--- config.mk ---
export PLATFORM = asap7
export DESIGN_NAME = q2n_serial_exec
export DESIGN_NICKNAME = d
export VERILOG_FILES = /design/src/rtl/q2n_serial_exec.sv
export SDC_FILE = /design/constraint.sdc
export NUM_CORES = 1
export LEC_CHECK = 0
export ABC_AREA = 1
export ABC_CLOCK_PERIOD_IN_PS = 675
export BUFFER_PORTS_ARGS = -buffer_cell BUFx2_ASAP7_75t_R
export CAP_MARGIN = 20
export CORE_UTILIZATION = 45
export CORNER = WC
export CTS_CLUSTER_DIAMETER = 25
export DETAILED_ROUTE_END_ITERATION = 10
export GPL_TIMING_DRIVEN = 0
export MAX_ROUTING_LAYER = M5
export PLACE_DENSITY = 0.66
export SLEW_MARGIN = 5
export SYNTH_ARGS = -nofsm -noshare
export SYNTH_HDL_FRONTEND = slang
export SYNTH_SLANG_ARGS = --single-unit
--- constraint.sdc ---
# times in ps, capacitances in fF
create_clock -name clk -period 675 [get_ports clk]
set_input_delay 101.25 -clock clk [delete_from_list [all_inputs] [get_ports clk]]
set_output_delay 101.25 -clock clk [all_outputs]
set_load 1 [all_outputs]
--- src/rtl/q2n_serial_exec.sv ---
`default_nettype none
// ============================================================================
//  Module   : q2n_serial_exec
//  Purpose  : Bit-serial execution unit for the Q2 core. Holds A, X, P and
//             the carry flag F; runs ADD/NOR/ADX LSB-first through a 1-bit
//             adder/NOR, executes the other ops in one cycle, and services
//             the front-panel deposit / increment-P switches while idle.
//  Revision : 1.0  initial release
// ============================================================================
module q2n_serial_exec #(
  parameter int WIDTH = 12
) (
  input  logic             clk,
  input  logic             rst,
  input  logic             op_valid,
  output logic             op_ready,
  input  logic [2:0]       op,
  input  logic [WIDTH-1:0] operand,
  output logic             done,
  input  logic             dep_sw,
  input  logic             incp_sw,
  input  logic [WIDTH-1:0] sw,
  output logic [WIDTH-1:0] a_out,
  output logic [WIDTH-1:0] x_out,
  output logic [WIDTH-1:0] p_out,
  output logic             f_out
);

  localparam logic [2:0] c_OP_LDA  = 3'd0;
  localparam logic [2:0] c_OP_LDX  = 3'd1;
  localparam logic [2:0] c_OP_ADD  = 3'd2;
  localparam logic [2:0] c_OP_NOR  = 3'd3;
  localparam logic [2:0] c_OP_ADX  = 3'd4;
  localparam logic [2:0] c_OP_SHR  = 3'd5;
  localparam logic [2:0] c_OP_INCP = 3'd6;
  localparam logic [2:0] c_OP_JMP  = 3'd7;

  localparam int CW = (WIDTH > 1) ? $clog2(WIDTH) : 1;

  typedef enum logic [1:0] {
    S_IDLE  = 2'd0,
    S_SHIFT = 2'd1,
    S_DONE  = 2'd2
  } state_t;

  state_t           r_state;
  state_t           w_state_nxt;
  logic [WIDTH-1:0] r_a;
  logic [WIDTH-1:0] r_x;
  logic [WIDTH-1:0] r_p;
  logic             r_f;
  logic [WIDTH-1:0] r_s;
  logic             r_c;
  logic [CW-1:0]    r_cnt;
  logic [2:0]       r_op;
  logic             r_dep_q;
  logic             r_incp_q;

  logic             w_accept;
  logic             w_serial;
  logic             w_last;
  logic             w_d;
  logic             w_sbit;
  logic             w_sum;
  logic             w_cout;
  logic             w_bit;
  logic             w_dep_edge;
  logic             w_incp_edge;

  assign w_serial    = (op == c_OP_ADD) || (op == c_OP_NOR) || (op == c_OP_ADX);
  assign w_last      = (r_cnt == CW'(WIDTH - 1));
  assign w_dep_edge  = dep_sw & ~r_dep_q;
  assign w_incp_edge = incp_sw & ~r_incp_q;

  // ADX accumulates into X; every other serial op works on A
  assign w_d    = (r_op == c_OP_ADX) ? r_x[0] : r_a[0];
  assign w_sbit = r_s[0];
  assign w_sum  = w_d ^ w_sbit ^ r_c;
  assign w_cout = (w_d & w_sbit) | (r_c & (w_d ^ w_sbit));
  assign w_bit  = (r_op == c_OP_NOR) ? ~(w_d | w_sbit) : w_sum;

  assign a_out = r_a;
  assign x_out = r_x;
  assign p_out = r_p;
  assign f_out = r_f;

  // State register
  always_ff @(posedge clk or posedge rst) begin
    if (rst) begin
      r_state <= S_IDLE;
    end else begin
      r_state <= w_state_nxt;
    end
  end

  // Next-state, handshake and done decode
  always_comb begin
    w_state_nxt = r_state;
    op_ready    = 1'b0;
    done        = 1'b0;
    w_accept    = 1'b0;
    case (r_state)
      S_IDLE: begin
        op_ready = 1'b1;
        if (op_valid) begin
          w_accept    = 1'b1;
          w_state_nxt = w_serial ? S_SHIFT : S_DONE;
        end
      end
      S_SHIFT: begin
        if (w_last) begin
          w_state_nxt = S_DONE;
        end
      end
      S_DONE: begin
        done        = 1'b1;
        w_state_nxt = S_IDLE;
      end
      default: begin
        w_state_nxt = S_IDLE;
      end
    endcase
  end

  // Architectural registers, serial datapath and panel actions
  always_ff @(posedge clk or posedge rst) begin
    if (rst) begin
      r_a      <= '0;
      r_x      <= '0;
      r_p      <= '0;
      r_f      <= 1'b0;
      r_s      <= '0;
      r_c      <= 1'b0;
      r_cnt    <= '0;
      r_op     <= 3'd0;
      r_dep_q  <= 1'b0;
      r_incp_q <= 1'b0;
    end else begin
      r_dep_q  <= dep_sw;
      r_incp_q <= incp_sw;
      if (w_accept) begin
        r_op  <= op;
        r_c   <= 1'b0;
        r_cnt <= '0;
        case (op)
          c_OP_LDA:  r_a <= operand;
          c_OP_LDX:  r_x <= operand;
          c_OP_ADD:  r_s <= operand;
          c_OP_NOR:  r_s <= operand;
          c_OP_ADX:  r_s <= r_a;
          c_OP_SHR: begin
            r_a <= {r_f, r_a[WIDTH-1:1]};
            r_f <= r_a[0];
          end
          c_OP_INCP: r_p <= r_p + WIDTH'(1);
          c_OP_JMP:  r_p <= operand;
          default:   r_p <= r_p;
        endcase
      end else if (r_state == S_SHIFT) begin
        if (r_op == c_OP_ADX) begin
          r_x <= {w_bit, r_x[WIDTH-1:1]};
        end else begin
          r_a <= {w_bit, r_a[WIDTH-1:1]};
        end
        r_s   <= r_s >> 1;
        r_c   <= w_cout;
        r_cnt <= r_cnt + CW'(1);
        if (w_last && (r_op != c_OP_NOR)) begin
          r_f <= w_cout;
        end
      end else if (r_state == S_IDLE) begin
        // Panel edges only act when idle and no command is taken this cycle
        if (w_dep_edge) begin
          r_a <= sw;
        end
        if (w_incp_edge) begin
          r_p <= r_p + WIDTH'(1);
        end
      end
    end
  end

endmodule
`default_nettype wire

# Yosys cells after proc, flatten, opt, wreduce, memory -nomap -nowiden
# Cells that the tools add are included.
[word_totals] out_inout_bits=39 reg_bits=61
[op_classes] bitwise_logic=11 n_mux=36 n_reduce_logical=19 add_sub_neg=2 n_eq_ne=22
[ops] op="12-bit two-way mux" count=15
[ops] op="12-bit one-hot mux with 2 select lines" count=3
[ops] op="3-bit equality test, second input constant" count=5
[ops] op="12-bit by 1-bit adder with 12-bit output, second input constant" count=1
[ops] op="1-bit two-way mux" count=12
[ops] op="2-bit nonzero test" count=5
[ops] op="3-bit by 2-bit equality test with 1-bit output, second input constant" count=3
[ops] op="4-bit two-way mux" count=2
[ops] op="4-bit AND reduction" count=2
[ops] op="2-bit two-way mux" count=3
[ops] op="2-bit != test, second input constant" count=3
[ops] op="3-bit by 1-bit != test with 1-bit output, second input constant" count=2
[ops] op="3-bit by 2-bit != test with 1-bit output, second input constant" count=2
[ops] op="3-bit AND reduction" count=2
[ops] op="3-bit nonzero test" count=2
[ops] op="4-bit by 1-bit adder with 4-bit output, second input constant" count=1
[ops] op="1-bit AND" count=4
[ops] op="4-bit equality test, second input constant" count=1
[ops] op="2-bit by 1-bit != test with 1-bit output, second input constant" count=2
[ops] op="2-bit one-hot mux with 2 select lines" count=1
[ops] op="2-bit AND reduction" count=2
[ops] op="3-bit by 1-bit equality test with 1-bit output, second input constant" count=1
[ops] op="3-bit logical NOT" count=1
[ops] op="3-bit != test, second input constant" count=1
[ops] op="other kinds (9)" count=14

# Longest topological paths before layout
# Gate-level depths: netlist (run 1).
[logic_depth] depth_word=8 depth_mapped=10 mapped_depth_nobuf=9

# Worst setup path before layout (run 1)
# Ideal clock, no wire load.
[synth_path] kind="register -> register" startpoint="register r_state[0]" endpoint="register r_s[0]" arrival_time_ps=424.6 setup_ps=39.2 slack_ps=211.3 required_ps=635.8 path_buffers=1 path_stages_with_launch=8 path_cell_list="DFFASRHQNx1 > INVx1 > NAND2x1 > INVx3 > AOI21x1 > BUFx2 > NAND2x1 > OAI21x1"
[synth_between] elab_chain_cells=4 elab_cells_between_ends=7 classes_between="eq/ne: 2; mux: 2; reduce/logical: 3"
[synth_lines] item="start, declared" line="46" text="state_t r_state;"
[synth_lines] item="start signal, assigned" line="92" text="r_state <= w_state_nxt;"
[synth_lines] item="2-bit logical NOT" line="102" text="case (r_state)"
[synth_lines] item="1-bit two-way mux" line="102"
[synth_lines] item="3-bit by 2-bit != test with 1-bit output (no line) / 2-bit nonzero test (equally long branches)"
[synth_lines] item="2-bit AND reduction (no line)"
[synth_lines] item="end signal, assigned" line="148" text="c_OP_ADD: r_s <= operand;"
[synth_lines] item="end signal, assigned" line="149" text="c_OP_NOR: r_s <= operand;"
[synth_lines] item="end signal, assigned" line="150" text="c_OP_ADX: r_s <= r_a;"
[synth_lines] item="end, declared" line="52" text="logic [WIDTH-1:0] r_s;"
# Several ways; a longest one is shown, not always the timed one.
# A chain may end at the register's enable or synchronous reset.

# Final worst setup path (run 1)
[layout_path] startpoint="register r_state[0]" endpoint="register r_s[1]"
# Same word-level chain as after synthesis.

==> results.md, run 1 <==
- Leakage: 714 nW
- Hold Violations, Final: 0
- CTS tree: done
- Clock network power share: 11.8%
- Setup tns final: 0 ps
- First-pass GRT wire length: 2.33 mm
- First-pass DRT Iterations: 3
- FP Rows: 43
- Chip width: 13.8 µm
- Register bit count reported by yosys: 61
- Synth warnings: 1
- Min-delay worst type: in2reg
- Grt total ovfl: 0
- CTS root buf: BUFx4
- Status: finished clean
- Seq/Total Area, Yosys: 36.7%
- Main synth FF type: DFFASRHQNx1
- Kind of critical path: reg2reg
- CTS Hold Bufs: 0
- Starting Density: 46.1%
- CTS Buf Count: 9
- Post-synth top area cell: DFFASRHQNx1
- Post-Syn Area: 62.9 µm²
- Data arrival, critical path: 594 ps
- Antenna viol nets, final: 0
- RSZ-0062 raised after global routing: no
- Period utilization: 79.6%
- CP required: 732 ps
- CP max FO: 10
- Core ar.: 137 µm²
- Fin crit period: 537 ps
- Mapped Cells: 484
- Syn avg cell area: 0.130 µm²
- Max-cap violations: 0
- Htree depth: 3
- Drt drc: 0
- CP dominant cell by count: NAND2x1
- Net total in the final layout: 658
- Antenna cells: 0
- Psw: 0.000246 W
- WP buf/inv: 3
- Layout area overhead: 19.9%
- Die Height: 13.8 µm
- Worst Setup End Kind: flip-flop
- Peak Freq: 1860 MHz
- Switching share of power: 43.4%
- Worst VDD drop: 0.00245 V
- Clock skew after layout: 7.56 ps
- Slowest cell on crit path: DFFASRHQNx1
- Flop pwr share: 29.7%
- Final core utilization: 55.2%
- Gp weighted congestion: 0.615
- # resized after CTS: 0
- Setup WS pre-CTS: 150 ps
- Vias in the first global route: 4460
- Crit-path max cell delay: 105 ps
- Synth cell types: 31
- Fin worst setup slack: 138 ps
- Worst Tran Pin Value: 183 ps
- Area of the die: 191 µm²
- Worst-Skew Late Latency: 92 ps
- Share of the synthesized area in the top cell type: 36.7%
- Pwr Density: 7520 nW/µm²
- Post-CTS setup buffer count: 0
- DR vias: 4824
- Detailed Place HPWL: 1.17 mm
- Worst path cell trace: INVx1, NAND2x1, INVx3, AOI21x1, BUFx2, NAND2x1, OAI21x1
- Initial DRC Count: 90
- Clock tree buffer depth: 2
- Largest net degree at the start of global routing: 28
- Port Buffers: 68
- Per-cell routed wire length: 2.08 µm
- Vias/cell: 6.75
- Clock transition at path regs: 33 ps
- Int Power: 0.000321 W
- Gr usage total: 12.7%
- I/O pin total: 71
- TritonCTS sink count: 61
- Pins Over Slew Limit: 0
- Top delay family on crit path: buffers and inverters
- Hold_ws: 10.1 ps
- Rel. slew slack: 42.9%
- Synth area leaders: DFFASRHQNx1, NOR2x1, AO21x1, AOI21x1, NAND2x1
- Async S/R FF share, synth: 100%
- Routed wire length: 1.49 mm
- Layout cell share with drive strength beyond 1: 27.3%
- Pwr Total: 0.000567 W
- Crit start category: flip-flop
- Final setup vio count: 0
- Combinational share of power: 58.5%
## Yosys cell counts, types with 3 or more instances
cell type / instances
INVx1: 66
OAI21x1: 25
AOI211x1: 20
OA22x2: 10
BUFx3: 4
AO22x1: 4
DFFASRHQNx1: 61
NOR2x1: 64
AOI21x1: 33
OA21x2: 10
AND2x2: 25
INVx3: 3
AO21x1: 54
NAND2x1: 43
OR3x1: 3
BUFx2: 18
AND3x1: 12
NAND3x1: 4
NOR2x2: 5
XOR2x2: 3
## cell usage in the layout (no fill, tap or decap), types with 4 or more instances in the layout
cell type and instances:
AND2x2 25, AND3x1 12, AO21x1 54, AO22x1 4
AOI211x1 20, AOI21x1 33, BUFx2 88, BUFx3 4
BUFx4 9, DFFASRHQNx1 61, INVx1 65, INVx3 4
NAND2x1 43, NAND3x1 4, NOR2x1 64, NOR2x2 5
OA21x2 10, OA22x2 10, OAI21x1 25, TIEHIx1 61
## power by group through the flow
stage	registers (W)	logic (W)	clock network (W)
3_3_place_gp	0.000170	0.000328	0
6_report	0.000169	0.000332	0.0000668
3_5_place_dp	0.000170	0.000332	0
5_1_grt	0.000171	0.000350	0.0000710
2_1_floorplan	0.000165	0.000269	0
4_1_cts	0.000168	0.000333	0.0000675
## per-stage QoR
step           cell area (µm²)  instances
6_report                  75.5        715
5_1_grt                   75.5        715
3_3_place_gp              73.0        698
4_1_cts                   75.5        715
3_5_place_dp              73.7        700
2_1_floorplan             65.6        544
## cell families after synthesis
group | share of synthesized area [%]
AOI/OAI and AO/OA | 29.7
and+or+nand+nor | 23.8
buffers and inverters | 8.64
DFF | 36.7
xor gates and xnor gates | 0.764
adders and majority gates | 0.324
other | 0.0695
## cell type report
cell class	instances	area [µm²]
flip-flops and latches	61	23.1
plain buffers	25	2.22
inverters	71	3.25
tie cells	61	2.67
clock buffers	15	1.79
multi-input cells	326	34.3
fillers	758	61.2
repair buffers	70	5.60
well taps	86	2.51
## state kept, by name, summed over array words and instances, names as in the netlist
signal,flops
r_c,1
r_dep_q,1
a_out,12
r_state,2
f_out,1
r_incp_q,1
x_out,12
r_s,12
r_cnt,4
p_out,12
r_op,3
## path summary, 6_finish.rpt
kind | cells past startpoint | from | to | slack [ps]
max | 7 | r_state[0] | r_s[1] | 138
min | 1 | incp_sw | r_incp_q | 10
max reg2reg | 7 | r_state[0] | r_s[1] | 138
min reg2reg | 1 | r_c | r_c | 86
max in group asynchronous | 4 | rst | r_cnt[3] | 526
min in group asynchronous | 2 | rst | x_out[4] | 20
## layer usage
metal / wire (µm) / track usage (%)
M7: 0 / -
M6: 0 / -
M5: 43 / 2.73
M4: 116 / 2.25
M3: 746 / 19.6
M2: 580 / 22.7
Power figures use the tool's default switching activity.
==> inputs of run 2 (changes only) <==
Settings changed: ABC_CLOCK_PERIOD_IN_PS 675 to 470, PLACE_DENSITY 0.66 to 0.68.
Clock period 675 ps to 470 ps, I/O delays scaled along.
==> run 2 against run 1 <==
  * Register-to-register slack got worse by 120 ps
  * First-iteration DRC count is 24% higher
  * Fmax up 19%
  * Combinational power grew 47%
  * Setup slack worse by 120 ps
==> results.md, run 2 (synthesis gave the netlist of run 1 again) <==
- Per-cell routed wire length: 2.03 µm (-2.1%)
- RSZ-0062 raised after global routing: no
- Clock tree buffer depth: 2 (unchanged)
- Clock skew after layout: 6.02 ps (-1.54 ps)
- DR vias: 4800 (-0.50%)
- Worst-Skew Late Latency: 91 ps (about the same)
- CTS root buf: BUFx4
- Kind of critical path: reg2reg
- Rel. slew slack: 44.9% (+2.0 points)
- Die Height: 13.8 µm (unchanged)
- Crit start category: flip-flop
- CP startpoint: r_state[1]
- Pins Over Slew Limit: 0 (unchanged)
- Worst Setup End Kind: flip-flop
- TritonCTS sink count: 61 (unchanged)
- Initial DRC Count: 112 (+24%)
- Pwr Density: 10800 nW/µm² (+43%)
- Worst Tran Pin Value: 176 ps (-6.44 ps)
- Layout cell share with drive strength beyond 1: 29.1% (+1.8 points)
- Setup tns final: 0 ps (unchanged)
- Antenna cells: 0 (unchanged)
- CP max FO: 10 (unchanged)
- First-pass GRT wire length: 2.32 mm (-0.30%)
- Antenna viol nets, final: 0 (unchanged)
- Final core utilization: 55.9% (+0.68 points)
- Chip width: 13.8 µm (unchanged)
- Routed wire length: 1.48 mm (-0.74%)
- Area of the die: 191 µm² (unchanged)
- Clock transition at path regs: 31 ps (about the same)
- Post-route insts no fill: 725 (+1.4%)
- Core ar.: 137 µm² (unchanged)
- Launch point of the worst reg-to-reg path: r_state[1]
- Min-delay worst type: in2async
- Data arrival, critical path: 508 ps (-86 ps)
- Largest net degree at the start of global routing: 27 (-3.6%)
- Worst VDD drop: 0.00328 V (+34%)
- CTS tree: done
- Fin crit period: 450 ps (-86.8 ps)
- Port Buffers: 68 (unchanged)
- Htree depth: 3 (unchanged)
- I/O pin total: 71 (unchanged)
- Period utilization: 95.8% (+16 points)
- Net total in the final layout: 668 (+1.5%)
- Grt total ovfl: 0 (unchanged)
- Leakage: 729 nW (+2.0%)
- Vias in the first global route: 4577 (+2.6%)
- Final setup vio count: 0 (unchanged)
- Dpl cells: 700 (unchanged)
- Peak Freq: 2220 MHz (+19%)
- Leading cell type in the layout, fill and taps excluded: BUFx2
- Gr usage total: 12.6% (-0.054 points)
- FP Rows: 43 (unchanged)
- Starting Density: 46.1% (unchanged)
- Hold Violations, Final: 0 (unchanged)
- Status: finished clean
- Drt drc: 0 (unchanged)
- Most frequent cells in the layout: BUFx2, INVx1, NOR2x1
- Detailed Place HPWL: 1.14 mm (-2.6%)
- Vias/cell: 6.62 (-1.9%)
- Gp weighted congestion: 0.616 (+0.23%)
- CP required: 527 ps (-204 ps)
- First-pass DRT Iterations: 4 (+1)
- Max-cap violations: 0 (unchanged)
- CTS Buf Count: 9 (unchanged)
- Layout area overhead: 21.4%
- Fill cells: 757 (-0.13%)
run 2: critical path, stage by stage, from the launching register on:
cell and delay [ps]:
DFFASRHQNx1 90, BUFx6f 37, AND2x4 36, NAND2x2 24
AOI211x1 90, NOR2x2 68, BUFx12f 48, AOI21x1 20
run 2: final timing paths:
| kind | endpoint | slack [ps] | cells after the start |
|---|---|---|---|
| worst max-delay path | a_out[10] | 20 | 7 |
| worst min-delay path | r_s[2] | 16 | 3 |
| worst max register to register | a_out[10] | 20 | 7 |
| min in group clk | r_op[1] | 16 | 2 |
| worst min register to register | p_out[5] | 84 | 1 |
| max in group asynchronous | r_op[2] | 324 | 5 |
run 2: report_power, final:
group          switching, W  internal, W
Sequential        0.0000473     0.000193
Combinational      0.000267     0.000221
Clock             0.0000422    0.0000511
run 2: metrics by stage:
stage	worst slack [ps]	hold slack (ps)	instance area (µm²)	power, W
2_1_floorplan	6.27	51.6	65.6	0.000624
3_3_place_gp	-48.4	79.3	73.0	0.000713
3_5_place_dp	-57.4	79.6	73.7	0.000720
4_1_cts	4.58	1.42	75.9	0.000820
5_1_grt	0.909	8.41	76.4	0.000858
6_report	19.6	15.8	76.4	0.000822
run 2: layout make-up:
| type | instances | area, µm² | area share, % |
|---|---|---|---|
| well taps | 86 | 2.51 | 3.28 |
| inverters | 71 | 3.27 | 4.27 |
| multi-input cells | 326 | 34.5 | 45.1 |
| repair buffers | 81 | 6.47 | 8.47 |
| plain buffers | 24 | 2.20 | 2.88 |
| tie cells | 61 | 2.67 | 3.49 |
| flip-flops and latches | 61 | 23.1 | 30.3 |
| clock buffers | 15 | 1.72 | 2.25 |
run 2: metal layers:
| metal | routed length (µm) | vias to the layer above | global-route usage, % | part of all wire [%] |
|---|---|---|---|---|
| M6 | 0 | 0 | - | 0 |
| M2 | 541 | 2635 | 21.5 | 37 |
| M3 | 762 | 285 | 20.3 | 52 |
| M4 | 119 | 61 | 1.98 | 8.1 |
| M1 | - | 1819 | - | - |
| M7 | 0 | - | - | 0 |
| M5 | 51 | 0 | 3.25 | 3.5 |
run 2: what timing repair did:
action / in CTS / in global routing
endpoints found under the setup margin: 35 / 16
hold buffers: 3 / 2
pin swaps: 2 / 0
resized for setup: 3 / 4
hold endpoints to repair: 13 / 2
setup buffers: 3 / 3
==> inputs of run 3 (changes only) <==
Settings changed: ABC_AREA 1 to not set, PLACE_DENSITY 0.68 to 0.69.
==> run 3 against run 2 <==
  * Flip-flop and latch count is the same
  * Final cell count shrank 11%
  * Wire length decreased by 5.6%
  * Core utilization is 1.2 points higher
  * Synthesized cell count shrank 15%
  * Sequential share of layout area is 3.6 points higher
  * Clock power down 4.5%
  * Global-route usage rose by 0.66 points
  * Worst hold slack worse by 7.0 ps
  * Sequential power is 2% higher
==> results.md, run 3 <==
- Status: finished clean
- Port Buffers: 68 (unchanged)
- Placed Area: 66.0 µm² (-10%)
- Synth warnings: 1 (unchanged)
- Design Area, Final: 68.3 µm² (-11%)
- Post-synth top cells: INVx1, DFFASRHQNx1, AO21x1
- First-pass DRT Iterations: 4 (unchanged)
- Clock tree buffer depth: 2 (unchanged)
- Final setup vio count: 0 (unchanged)
- Fin worst setup slack: 10.5 ps (-9.11 ps)
- Per-cell routed wire length: 2.16 µm (+6.2%)
- TritonCTS sink count: 61 (unchanged)
- Crit start category: flip-flop
- Slowest cell on crit path: DFFASRHQNx1
- Layout area overhead: 23.2%
- Post-Syn Area: 55.5 µm² (-12%)
- Min-Delay Path Depth: 2
- Data arrival, critical path: 521 ps (+13 ps)
- Synth area leaders: DFFASRHQNx1, AO21x1, OA211x2, INVx1, OA21x2
- RSZ-0062 raised after global routing: no
- Worst Tran Pin Value: 102 ps (-73.8 ps)
- R2R setup slack: 11 ps (-9 ps)
- Gp weighted congestion: 0.673 (+9.2%)
- Hold path start: dep_sw
- Crit Reg-Reg Endpoint: a_out[7]
- Post-synth top area cell: DFFASRHQNx1
- Count leader, synth: INVx1
- Pwr Density: 10300 nW/µm² (-4.6%)
- Period utilization: 97.8% (+1.9 points)
- Kind of critical path: reg2reg
- Net total in the final layout: 593 (-11%)
- Async S/R FF share, synth: 100% (unchanged)
- Crit-path max cell delay: 127 ps (+37 ps)
- Main synth FF type: DFFASRHQNx1
- Worst-Skew Late Latency: 92 ps (about the same)
- Vias in the first global route: 4231 (-7.6%)
- Detailed Place HPWL: 1.10 mm (-3.0%)
- Worst VDD drop: 0.00509 V (+55%)
- CP startpoint: r_state[0]
- Fin crit period: 459 ps (+9.11 ps)
- DR vias: 4618 (-3.8%)
- Die Height: 13.1 µm (-5.2%)
- FP Rows: 40 (-7.0%)
- CTS tree: done
- Leakage: 654 nW (-10%)
- Worst Setup End Kind: flip-flop
- CP max FO: 10 (unchanged)
- Vias/cell: 7.16 (+8.1%)
- Antenna cells: 0 (unchanged)
- Grt total ovfl: 0 (unchanged)
- Worst path cell trace: INVx2, AND5x1, OR4x1, BUFx3, BUFx2, OA21x2
- Hold Violations, Final: 0 (unchanged)
- Min-delay worst type: in2reg
- Clock transition at path regs: 34 ps (+2 ps)
- Gr usage total: 13.3% (+0.66 points)
- Starting Density: 46.4% (+0.34 points)
- Launch point of the worst reg-to-reg path: r_state[0]
- Clock skew after layout: 6.79 ps (+0.773 ps)
- Chip width: 13.1 µm (-5.2%)
- Syn avg cell area: 0.135 µm² (+3.8%)
- Routed wire length: 1.39 mm (-5.6%)
- Largest net degree at the start of global routing: 28 (+3.7%)
- CP required: 531 ps (+4 ps)
- I/O pin total: 71 (unchanged)
- First-pass GRT wire length: 2.13 mm (-8.3%)
- Register-to-Register Path Depth: 6 (-1)
- Peak Freq: 2180 MHz (-2.0%)
- Register bit count reported by yosys: 61 (unchanged)
- WHS Endpoint: r_dep_q
- Leading cell type in the layout, fill and taps excluded: BUFx2
- Initial DRC Count: 98 (-13%)
- Drt drc: 0 (unchanged)
- Antenna viol nets, final: 0 (unchanged)
- Most frequent cells in the layout: BUFx2, INVx1, DFFASRHQNx1, TIEHIx1, AO21x1
- Layout cell share with drive strength beyond 1: 35.9% (+6.8 points)
- CTS Buf Count: 9 (unchanged)
- Pins Over Slew Limit: 0 (unchanged)
- WP buf/inv: 3 (+1)
- Mapped Cells: 411 (-15%)
- Setup WS pre-CTS: -10.1 ps (+47.3 ps)
- Share of the synthesized area in the top cell type: 41.7% (+5.0 points)
- CTS root buf: BUFx4
- Htree depth: 3 (unchanged)
- Synth cell types: 35 (+13%)
- Seq/Total Area, Yosys: 41.7% (+5.0 points)
- Max-cap violations: 0 (unchanged)
- Area of the die: 172 µm² (-10%)
- Rel. slew slack: 68.0% (+23 points)
- Top delay family on crit path: buffers and inverters
- Core ar.: 120 µm² (-13%)
==> run 3: cell types whose count changed after synthesis, moves of 13 or more <==
cell      change
OR2x2        +13
AO32x1       +15
NAND2x1      -14
OA21x2       +16
AOI21x1      -16
AOI211x1     -19
NOR2x1       -57
OA211x2      +26
AO221x1      +13
AO21x1       -13
AND2x2       -18
==> run 3: how the worst max path moves through the flow <==
stage / slack [ps] / endpoint / depth (start not counted)
2_1_floorplan: 41 / a_out[0] / 7
3_3_place_gp: -5 / a_out[11] / 6
3_5_place_dp: -10 / a_out[11] / 6
4_1_cts: 7 / a_out[7] / 7
5_1_grt: 1 / a_out[7] / 6
6_report: 11 / a_out[7] / 6
==> run 3: through the flow <==
stage / hold WS, ps / setup TNS, ps / utilization [%] / std cells / total power, W
after CTS: 2.39 / 0 / 57.0 / 642 / 0.000702
after detailed placement: 78.9 / -87.5 / 55.2 / 621 / 0.000610
after floorplan: 51.6 / 0 / - / 471 / 0.000525
final: 8.80 / 0 / 57.2 / 645 / 0.000702
after global placement: 78.7 / -37.4 / 54.7 / 619 / 0.000605
after global routing: 2.29 / 0 / 57.2 / 645 / 0.000729
==> run 3: final cells by class <==
class                      instances  area, µm²
fill                             690       51.2
multi-input combinational        256       27.1
sequential                        61       23.1
timing repair buffer              78       6.20
inverter                          66       2.93
tie                               61       2.67
tap                               80       2.33
buffer                            27       2.29
clock buffer                      13       1.44
clock inverter                     3      0.219
==> run 3: where the power goes <==
part           switching [W]  leakage [nW]  internal [W]
registers          0.0000523           150      0.000194
clock network      0.0000444          27.5     0.0000446
logic               0.000177           476      0.000188
==> run 3: what timing repair did <==
item	in CTS	in global routing
hold buffers	3	1
setup endpoints to repair	10	8
resized for setup	1	1
setup buffers	2	2
pin swaps	0	2
endpoints found under the hold margin	12	1
==> run 3: layer usage <==
metal | vias up | track usage, % | wire length (µm) | share of wire, %
M1 | 1682 | - | - | -
M4 | 56 | 2.80 | 155 | 11
M7 | - | - | 0 | 0
M5 | 0 | 3.47 | 52 | 3.7
M2 | 2564 | 23.0 | 493 | 35
M3 | 316 | 20.6 | 691 | 50
M6 | 0 | - | 0 | 0
==> run 3: logic make-up (layout without fill, tap and decap cells) <==
kind of cell,after synthesis,in the layout,share of synthesized area [%]
compound gates,166,166,33.4
simple gates,88,88,14.9
buf+inv,93,187,9.33
xor+xnor,1,1,0.289
fa+ha+maj,1,1,0.368
other cells,1,61,0.0789
flops,61,61,41.7
